### src/rtl/memory_arbiter.sv
// Memory port arbiter: shares one memory port between instruction fetch and
// load/store. Data has priority, bounded by a starvation cap that guarantees
// fetch progress; a cycle timeout turns a hung memory into a bus error.
module memory_arbiter #(
  parameter int unsigned ADDRESS_WIDTH = 32,
  parameter int unsigned DATA_WIDTH    = 32,
  parameter int unsigned STARVE_LIMIT  = 4,
  parameter int unsigned TIMEOUT       = 16
) (
  input  logic                      clock,
  input  logic                      reset,
  // instruction fetch port
  input  logic                      inst_request,
  input  logic [ADDRESS_WIDTH-1:0]  inst_address,
  output logic                      inst_ready,
  output logic [DATA_WIDTH-1:0]     inst_data,
  // load/store port
  input  logic                      data_request,
  input  logic                      data_write,
  input  logic [DATA_WIDTH/8-1:0]   data_select,
  input  logic [ADDRESS_WIDTH-1:0]  data_address,
  input  logic [DATA_WIDTH-1:0]     data_write_data,
  output logic                      data_ready,
  output logic [DATA_WIDTH-1:0]     data_read_data,
  output logic                      bus_error,
  // memory side
  output logic                      mem_request,
  output logic                      mem_write,
  output logic [DATA_WIDTH/8-1:0]   mem_select,
  output logic [ADDRESS_WIDTH-1:0]  mem_address,
  output logic [DATA_WIDTH-1:0]     mem_write_data,
  input  logic                      mem_ack,
  input  logic [DATA_WIDTH-1:0]     mem_read_data
);

  localparam int unsigned StarveWidth = $clog2(STARVE_LIMIT + 1);
  localparam int unsigned TimerWidth  = $clog2(TIMEOUT);

  localparam logic [StarveWidth-1:0] StarveMax = StarveWidth'(STARVE_LIMIT);
  // Timer holds the number of ack-less edges seen so far; the edge that
  // would make it TIMEOUT is the abort edge.
  localparam logic [TimerWidth-1:0]  TimerLast = TimerWidth'(TIMEOUT - 1);

  typedef enum logic [1:0] {
    StIdle,
    StInst,
    StData,
    StDone
  } state_e;

  state_e                 state;
  logic [StarveWidth-1:0] starve_count;
  logic [TimerWidth-1:0]  timer;

  logic grant_data;
  logic grant_inst;

  // Grant decision in IDLE: data wins unless fetch has been starved too long.
  always_comb begin
    grant_data = data_request && (!inst_request || (starve_count < StarveMax));
    grant_inst = !grant_data && inst_request;
  end

  // Grant FSM with registered memory command and completion outputs.
  always_ff @(posedge clock or negedge reset) begin
    if (!reset) begin
      state          <= StIdle;
      starve_count   <= '0;
      timer          <= '0;
      inst_ready     <= 1'b0;
      inst_data      <= '0;
      data_ready     <= 1'b0;
      data_read_data <= '0;
      bus_error      <= 1'b0;
      mem_request    <= 1'b0;
      mem_write      <= 1'b0;
      mem_select     <= '0;
      mem_address    <= '0;
      mem_write_data <= '0;
    end else begin
      // Completion strobes are single-cycle by default.
      inst_ready <= 1'b0;
      data_ready <= 1'b0;
      bus_error  <= 1'b0;

      unique case (state)
        StIdle: begin
          if (grant_data) begin
            state          <= StData;
            timer          <= '0;
            mem_request    <= 1'b1;
            mem_write      <= data_write;
            mem_select     <= data_select;
            mem_address    <= data_address;
            mem_write_data <= data_write_data;
            if (inst_request && (starve_count != StarveMax)) begin
              starve_count <= starve_count + 1'b1;
            end
          end else if (grant_inst) begin
            state          <= StInst;
            timer          <= '0;
            starve_count   <= '0;
            mem_request    <= 1'b1;
            mem_write      <= 1'b0;
            mem_select     <= '1;
            mem_address    <= inst_address;
            mem_write_data <= '0;
          end
        end

        StInst, StData: begin
          if (mem_ack) begin
            state       <= StDone;
            mem_request <= 1'b0;
            if (state == StInst) begin
              inst_data  <= mem_read_data;
              inst_ready <= 1'b1;
            end else begin
              // Stores return no data; keep the last load result visible.
              if (!mem_write) begin
                data_read_data <= mem_read_data;
              end
              data_ready <= 1'b1;
            end
          end else if (timer == TimerLast) begin
            state       <= StDone;
            mem_request <= 1'b0;
            bus_error   <= 1'b1;
            if (state == StInst) begin
              inst_data  <= '0;
              inst_ready <= 1'b1;
            end else begin
              if (!mem_write) begin
                data_read_data <= '0;
              end
              data_ready <= 1'b1;
            end
          end else begin
            timer <= timer + 1'b1;
          end
        end

        StDone: begin
          // Requests are not sampled here; a held request is regranted from IDLE.
          state <= StIdle;
        end

        default: state <= StIdle;
      endcase
    end
  end

endmodule

### config.mk
export PLATFORM = asap7
export DESIGN_NAME = memory_arbiter
export DESIGN_NICKNAME = d
export VERILOG_FILES = /design/src/rtl/memory_arbiter.sv
export SDC_FILE = /design/constraint.sdc
export NUM_CORES = 1
export LEC_CHECK = 0
export BUFFER_PORTS_ARGS = -buffer_cell BUFx2_ASAP7_75t_R
export CORE_UTILIZATION = 51
export CORNER = TC
export DETAILED_ROUTE_END_ITERATION = 10
export PLACE_DENSITY = 0.84
export RECOVER_POWER = 50
export SLEW_MARGIN = 10
export SYNTH_ARGS = -nofsm -noshare
export SYNTH_HDL_FRONTEND = slang
export SYNTH_SLANG_ARGS = --single-unit
### constraint.sdc
# times in ps, capacitances in fF
create_clock -name clock -period 310 [get_ports clock]
set_input_delay 46.5 -clock clock [delete_from_list [all_inputs] [get_ports clock]]
set_output_delay 46.5 -clock clock [all_outputs]
set_load 1 [all_outputs]
# Word level (Yosys, flattened, before mapping)
# Cells that the tools add are included.
[totals] ff_bits=146 output_inout_bits=137 wordCells=94
[op_classes] add_sub_neg=2 magnitude_cmp=1 eq_ne=12 mux=47 n_bitwise=1 reduce_logical=18
[op_table] cell="$mux 32" n=14
[op_table] cell="$mux 4" n=6
[op_table] cell="$mux 1" n=17
[op_table] cell="$mux 3" n=3
[op_table] cell="$ne 3x3->1 const B" n=3
[op_table] cell="$reduce_and 3->1" n=3
[op_table] cell="$mux 2" n=4
[op_table] cell="$ne 2x2->1 const B" n=4
[op_table] cell="$pmux 4 s2" n=1
[op_table] cell="$pmux 2 s3" n=1
[op_table] cell="$reduce_bool 2->1" n=3
[op_table] cell="$reduce_and 5->1" n=1
[op_table] cell="$add 4x1->4 const B" n=1
[op_table] cell="$eq 2x2->1 const B" n=2
[op_table] cell="$eq 4x4->1 const B" n=1
[op_table] cell="$reduce_and 2->1" n=2
[op_table] cell="$reduce_and 4->1" n=1
[op_table] cell="$add 3x1->3 const B" n=1
[op_table] cell="$logic_and 1x1->1" n=3
[op_table] cell="$lt 3x3->1 const B" n=1
[op_table] cell="$eq 2x1->1 const B" n=1
[op_table] cell="$logic_not 1->1" n=2
[op_table] cell="$logic_not 2->1" n=1
[op_table] cell="$ne 2x1->1 const B" n=1
[op_table] cell="4 further kinds" n=4

# Logic depth before layout (Yosys ltp)
# Gate-level depths: netlist of the first run.
[depth] ltp_word=8 mapped_depth=6 mapped_depth_nobuf=4

# Least setup slack after synthesis of the first run
# OpenSTA, ideal clock, no wires.
[synth_timing] path_type="reg2reg" startpoint="register timer[0]" endpoint="register inst_data[13]" t_arrival_ps=227.0 t_required_ps=301.3 path_slack_ps=74.3 stages_incl_launch_ff=6 n_path_buf=1 synth_period_minus_slack_ps=235.7 path_cell_list="DFFASRHQNx1 > OR4x1 > NAND2x2 > NAND2x2 > BUFx3 > AO32x1"
[synth_between] elab_chain_len=3
[synth_rtl] item="start, declared" line_no="53" source="logic [TimerWidth-1:0] timer;"
[synth_rtl] item="start signal, assigned" line_no="139" source="timer <= timer + 1'b1;"
[synth_rtl] item="$eq 4x4->1" line_no="125" source="end else if (timer == TimerLast) begin"
[synth_rtl] item="$reduce_bool 2->1 (no source line)"
[synth_rtl] item="$reduce_and 3->1 (no source line)"
[synth_rtl] item="end signal, assigned" line_no="116" source="inst_data <= mem_read_data;"
[synth_rtl] item="end, declared" line_no="16" source="output logic [DATA_WIDTH-1:0] inst_data,"
# Every way passes these cells.
# A chain may end at the register's enable or synchronous reset.

# Worst setup path in the final report of the first run
[layout_timing] startpoint="register timer[0]" endpoint="register inst_data[17]"
# Same word-level chain as after synthesis.

==> results.cfg, run 1 <==
[outcome]
status = finished, final reports clean

[drt]
drt-vias-per-instance = 6.63
final_antenna_net_count = 0
dr.pass1.iters = 4
routed_wire_length_per_instance_um = 1.98
routed_wirelength_mm = 2.47
detailedRoute.firstIterationViolations = 278
vias = 8273
detail_route.drc_violations = 0

[clock_tree]
cts_inserted_buffers = 17
clk_root_buffer_cell = BUFx4_ASAP7_75t_R
tritoncts_clock_tree = done
insertion_delay_ps = 82
clk_path_buf_depth = 2
cts_num_sinks = 146
cts.reportedPaths.clkPinSlew_ps = 16
clock_tree.htree_level_count = 4

[pwr]
static-leakage-power_nw = 87.6
comb_power_share_pct = 43.7
power_frac_seq_pct = 37.5
power.share.switching_pct = 33.0
vdd_drop_max_uv = 6220
pwr_per_cell_area_nw_per_um2 = 19800
p_sw_mw = 0.881
power.share.clock_pct = 18.8
p_int_mw = 1.79

[worst_setup_path]
arrival_time_worst_endpoint_ps = 360
reg2reg_to = inst_data[17]$_DFFE_PN0P_
worst-path-max-fanout = 33
critPathRequiredTime_ps = 383
crit_path_start = timer[0]$_DFFE_PN0P_
timing.critical_path.from_type = flop
timing.critical_path.to = inst_data[17]$_DFFE_PN0P_
reg2reg_launch_point = timer[0]$_DFFE_PN0P_
r2r_setup_slack_ps = 23
worst-setup-path-type = flop to flop
end_kind = flop
reg2reg_depth = 4

[timing]
fin_crit_sh_pct = 92.4
unrepaired_setup_endpoints_after_global_routing = no
hold-worst-slack_ps = 4.79
final_hold_viol_count = 0
fin_skew_ps = 4.82
drv_slew = 0
timing.final.setup_violations = 0
max-slew-margin-rel_pct = 10.2
finalCriticalPeriod_ps = 287
timing.setup.tns_ps = 0
timing.fmax_mhz = 3490
worstMarginPinSlew_ps = 287

[synth]
leading_cell_types_by_count_after_synthesis = 152 x INVx1_ASAP7_75t_R, 146 x DFFASRHQNx1_ASAP7_75t_R, 99 x AO32x1_ASAP7_75t_R
synth_most_common_cell = INVx1_ASAP7_75t_R
syn_area_per_cell_um2 = 0.153
synthDominantCellAreaShare_pct = 58.1
netlist_top_cells_area = DFFASRHQNx1_ASAP7_75t_R 58%, AO32x1_ASAP7_75t_R 12%, INVx1_ASAP7_75t_R 7.0%, OA211x2_ASAP7_75t_R 4.2%, AO21x1_ASAP7_75t_R 3.9%
yosysWarningCount = 1
async_flop_share_pct = 100
synth_seq_cells = 146
yosysUniqueCellTypes = 27
synthesis.area_um2 = 95.3
largest_area_contributor_in_the_synthesized_netlist = DFFASRHQNx1_ASAP7_75t_R
ys_dominant_reg_cell = DFFASRHQNx1_ASAP7_75t_R
postSynthCellCount = 624
seq_area_frac_synth_pct = 58.1

[floorplanning]
ioPinCount = 275
rows = 50
die_h_um = 15.7
die_width_um = 15.7
start_util_pct = 51.9
fp.coreArea_um2 = 184
dieArea_um2 = 246

[hold_path]
hold_depth = 3
min-delay-path-class = input pin to flop

[final_layout]
insertedDiodeCount = 0
layout.nets = 1272
final_layout_size_suffix_gt1_share_pct = 46.8
fin_util_pct = 73.4
area.growth.synth_to_final_pct = 41.5
layoutNonFillerInstCount = 1247

[grt]
grt_util_all_layers_pct = 12.0
grt_max_degree = 65
grt_pass1_wl_mm = 3.82
grt-ovfl-total = 0
first_global_vias = 7769

[placed_design]
final_gp_congestion = 0.579
placed_cell_count = 1107
dp_hpwl_mm = 1.67
port_buffers = 274

[flow_run]
max_cap_violations = 0
[sequential cells by signal, indices dropped and copies added, names as in the netlist]
name and cells:
mem_select 4, mem_address 32, state 2, data_ready 1, data_read_data 32, inst_ready 1, starve_count 3, mem_write_data 32
mem_write 1, mem_request 1, timer 4, bus_error 1, inst_data 32
[metal layers]
layer	vias up	global-route usage (%)	wire, um
M1	3026	-	-
M2	4250	25.9	722
M3	831	23.8	1210
M4	162	4.89	387
M5	2	4.74	144
M6	2	0	0
M7	-	0	1
[power groups by stage]
stage	clock network (mW)	logic, mW	registers, mW
final	0.502	1.17	1.00
after detailed placement	0	1.14	1.01
after floorplan	0	0.786	0.991
after CTS	0.510	1.16	1.00
after global placement	0	1.12	1.01
after global routing	0.524	1.23	1.01
[worst max-delay path, cell delays in order (launching register included)]
cell	delay, ps
DFFASRHQNx1_ASAP7_75t_R	80
OR4x1_ASAP7_75t_R	53
NAND2x1_ASAP7_75t_R	39
NAND2x2_ASAP7_75t_R	51
AO32x1_ASAP7_75t_R	51
[logic make-up (layout without fill, tap and decap cells)]
logic type,Yosys count,after routing,synth area share (%)
and+or+nand+nor,54,54,5.34
DFF,146,146,58.1
AOI/OAI and AO/OA,217,217,25.0
buffers and inverters,204,582,11.2
other,1,146,0.0459
xor gates and xnor gates,2,2,0.337
[cell type report]
type                       count  area [um2]
sequential                   146        55.3
fill                         901        48.9
tap                          100        2.92
timing repair buffer         398        29.2
tie                          146        6.39
multi-input combinational    273        29.1
inverter                     152        6.65
clock inverter                 9        1.08
clock buffer                  23        4.07
[worst min-delay path by stage]
| stage | startpoint | slack [ps] | to |
|---|---|---|---|
| floorplan | reset | 25 | bus_error$_DFF_PN0_ |
| global placement | mem_select[2]$_DFFE_PN0P_ | 57 | mem_select[2]$_DFFE_PN0P_ |
| finish | data_write_data[15] | 5 | mem_write_data[15]$_DFFE_PN0P_ |
| detailed placement | mem_select[3]$_DFFE_PN0P_ | 57 | mem_select[3]$_DFFE_PN0P_ |
| CTS | data_write_data[14] | 0.4 | mem_write_data[14]$_DFFE_PN0P_ |
| global route | data_write_data[23] | 0.004 | mem_write_data[23]$_DFFE_PN0P_ |
[per-stage QoR]
stage | setup slack [ps] | power, mW | cell area [um2]
after CTS | 39.2 | 2.67 | 133
after detailed placement | 42.0 | 2.15 | 122
after floorplan | 74.3 | 1.78 | 102
final | 23.4 | 2.67 | 135
after global placement | 47.4 | 2.13 | 122
after global routing | 16.0 | 2.76 | 135
[placed cells by master, fill, tap and decap left out, types with 4 or more instances in the layout]
cell type | synthesis | layout
BUFx2_ASAP7_75t_R | 43 | 387
INVx1_ASAP7_75t_R | 152 | 152
DFFASRHQNx1_ASAP7_75t_R | 146 | 146
TIEHIx1_ASAP7_75t_R | 1 | 146
AO32x1_ASAP7_75t_R | 99 | 99
AO21x1_ASAP7_75t_R | 42 | 42
OA211x2_ASAP7_75t_R | 34 | 34
OR2x2_ASAP7_75t_R | 33 | 33
OA21x2_ASAP7_75t_R | 33 | 33
BUFx10_ASAP7_75t_R | 0 | 18
BUFx3_ASAP7_75t_R | 6 | 14
AOI22x1_ASAP7_75t_R | 6 | 6
NAND2x1_ASAP7_75t_R | 3 | 4
[timing repair]
item | in CTS | in global routing
hold buffers | 77 | 31
resized for setup | 0 | 0
hold endpoints to repair | 137 | 31
setup buffers | 0 | 0
Note: power is estimated with default switching activity, not from simulation.
==> run 2, diff against run 1 <==
--- a/config.mk
+++ b/config.mk
@@ -6,6 +6,7 @@
 export NUM_CORES = 1
 export LEC_CHECK = 0
 export BUFFER_PORTS_ARGS = -buffer_cell BUFx2_ASAP7_75t_R
+export CORE_MARGIN = 1.2
 export CORE_UTILIZATION = 51
 export CORNER = TC
 export DETAILED_ROUTE_END_ITERATION = 10
==> run 2 against run 1 <==
  * Clock skew rose by 0.065 ps
  * First-iteration DRC count decreased by 24%
  * Worst setup slack gained 6.9 ps
  * Flip-flop and latch count did not move
  * Final cell count rose by 0.72%
  * Utilization up 0.77 points
  * Worst hold slack hardly changed
  * Cell area increased by 1.0%
  * Via count increased by 1.1%
  * Total power up 2.1%
  * Critical endpoint is now inst_data[9]$_DFFE_PN0P_
==> results.cfg, run 2 (same netlist as run 1, synthesis figures left out) <==
[outcome]
status = finished, final reports clean

[timing]
fin_crit_sh_pct = 90.2
finalCriticalPeriod_ps = 280
worstMarginPinSlew_ps = 201
max-slew-margin-rel_pct = 37.1
timing.setup.tns_ps = 0
unrepaired_setup_endpoints_after_global_routing = no
timing.final.ws_setup_ps = 30.3
timing.final.setup_violations = 0
timing.fmax_mhz = 3580
drv_slew = 0
final_hold_viol_count = 0
fin_skew_ps = 4.89

[floorplanning]
die_h_um = 16.1
ioPinCount = 275
rows = 50
start_util_pct = 51.9
die_width_um = 16.1
dieArea_um2 = 258
fp.coreArea_um2 = 184

[clock_tree]
cts.reportedPaths.clkPinSlew_ps = 15
clock_tree.htree_level_count = 4
cts_inserted_buffers = 17
insertion_delay_ps = 83
clk_root_buffer_cell = BUFx4_ASAP7_75t_R
tritoncts_clock_tree = done
clk_path_buf_depth = 2
cts_num_sinks = 146

[final_layout]
n_fill_cell = 864
insertedDiodeCount = 0
multi_input_area_um2 = 29.2
layout.cells.most_common = BUFx2_ASAP7_75t_R
mostFrequentLayoutCells = 391 x BUFx2_ASAP7_75t_R, 152 x INVx1_ASAP7_75t_R, 146 x DFFASRHQNx1_ASAP7_75t_R, 146 x TIEHIx1_ASAP7_75t_R, 99 x AO32x1_ASAP7_75t_R
postLayoutCellArea_um2 = 136
layout.nets = 1281
area.growth.synth_to_final_pct = 43.0
final_layout_size_suffix_gt1_share_pct = 47.3
regArea_um2 = 55.3
layoutNonFillerInstCount = 1256

[grt]
m4_usage_pct = 6.14
grt-ovfl-total = 0
grt_max_degree = 60
grt_pass1_wl_mm = 3.91
first_global_vias = 7783
use_m3_pct = 22.0
grt_util_all_layers_pct = 11.6
m2_usage_pct = 24.6
busiest_layer = M2

[drt]
routed_wirelength_mm = 2.58
detailedRoute.firstIterationViolations = 210
routed_wire_length_per_instance_um = 2.06
vias = 8366
detail_route.drc_violations = 0
dr.pass1.iters = 4
drt-vias-per-instance = 6.66
final_antenna_net_count = 0

[worst_setup_path]
worst-path-max-fanout = 33
worst-setup-path-type = flop to flop
arrival_time_worst_endpoint_ps = 354
r2r_setup_slack_ps = 30
critPathRequiredTime_ps = 384
end_kind = flop
timing.critical_path.from_type = flop

[placed_design]
dp_hpwl_mm = 1.73
final_gp_congestion = 0.553
post_placement_worst_setup_slack_ps = 40.2
placement.cell_area_um2 = 123
placed_cell_count = 1111
port_buffers = 274

[pwr]
pwr_per_cell_area_nw_per_um2 = 20000
vdd_drop_max_uv = 6080
static-leakage-power_nw = 89.8

[flow_run]
max_cap_violations = 0

[hold_path]
min-delay-path-class = input pin to flop
[run 2: changes by cell type in the layout (fill, tap and decap cells not counted), moves of 2 or more]
cell                delta
BUFx6f_ASAP7_75t_R     +4
BUFx3_ASAP7_75t_R      -2
BUFx2_ASAP7_75t_R      +4
BUFx10_ASAP7_75t_R     +3
[run 2: area by class of cell]
class | instances | area share (%)
inverter | 152 | 4.88
clock inverter | 8 | 0.696
tap | 100 | 2.14
timing repair buffer | 407 | 22.1
clock buffer | 24 | 3.40
multi-input combinational | 273 | 21.4
tie | 146 | 4.69
sequential | 146 | 40.6
[run 2: repair_timing]
| action | 4_1_cts | 5_1_grt |
|---|---|---|
| hold buffers | 81 | 32 |
| endpoints found under the setup margin | 0 | 0 |
| hold endpoints to repair | 136 | 32 |
| setup buffers | 0 | 0 |
| resized for setup | 0 | 0 |
[run 2: path summary, 6_finish.rpt]
| check | start | endpoint | cells past startpoint |
|---|---|---|---|
| max | timer[0]$_DFFE_PN0P_ | inst_data[9]$_DFFE_PN0P_ | 4 |
| min | inst_address[19] | mem_address[19]$_DFFE_PN0P_ | 3 |
| max reg2reg | timer[0]$_DFFE_PN0P_ | inst_data[9]$_DFFE_PN0P_ | 4 |
| min reg2reg | mem_select[3]$_DFFE_PN0P_ | mem_select[3]$_DFFE_PN0P_ | 1 |
| max in group asynchronous | reset | data_read_data[29]$_DFFE_PN0P_ | 3 |
| min in group asynchronous | reset | mem_address[21]$_DFFE_PN0P_ | 3 |
[run 2: report_power, final]
group	internal, mW	switching (mW)
combinational	0.613	0.567
sequential	0.904	0.0964
clock	0.319	0.226
total	1.84	0.889
[run 2: stage by stage]
step | util, % | hold WS, ps | power [mW]
floorplan | - | 25.3 | 1.78
global placement | 66.8 | 57.2 | 2.14
detailed placement | 66.8 | 56.8 | 2.16
CTS | 73.0 | 0.0272 | 2.72
global route | 74.2 | 0.0865 | 2.82
finish | 74.2 | 4.84 | 2.73
[run 2: critical path, cell delays in order, from the launching register on]
cell	delay, ps
DFFASRHQNx1_ASAP7_75t_R	81
OR4x1_ASAP7_75t_R	58
NAND2x2_ASAP7_75t_R	29
NAND2x2_ASAP7_75t_R	39
AO32x1_ASAP7_75t_R	51
[run 2: layer usage]
metal	part of all wire [%]	routed length (um)	vias up
M1	-	-	3044
M2	30	769	4359
M3	48	1230	807
M4	16	417	156
M5	6.4	166	0
M6	0	0	0
M7	0	0	-
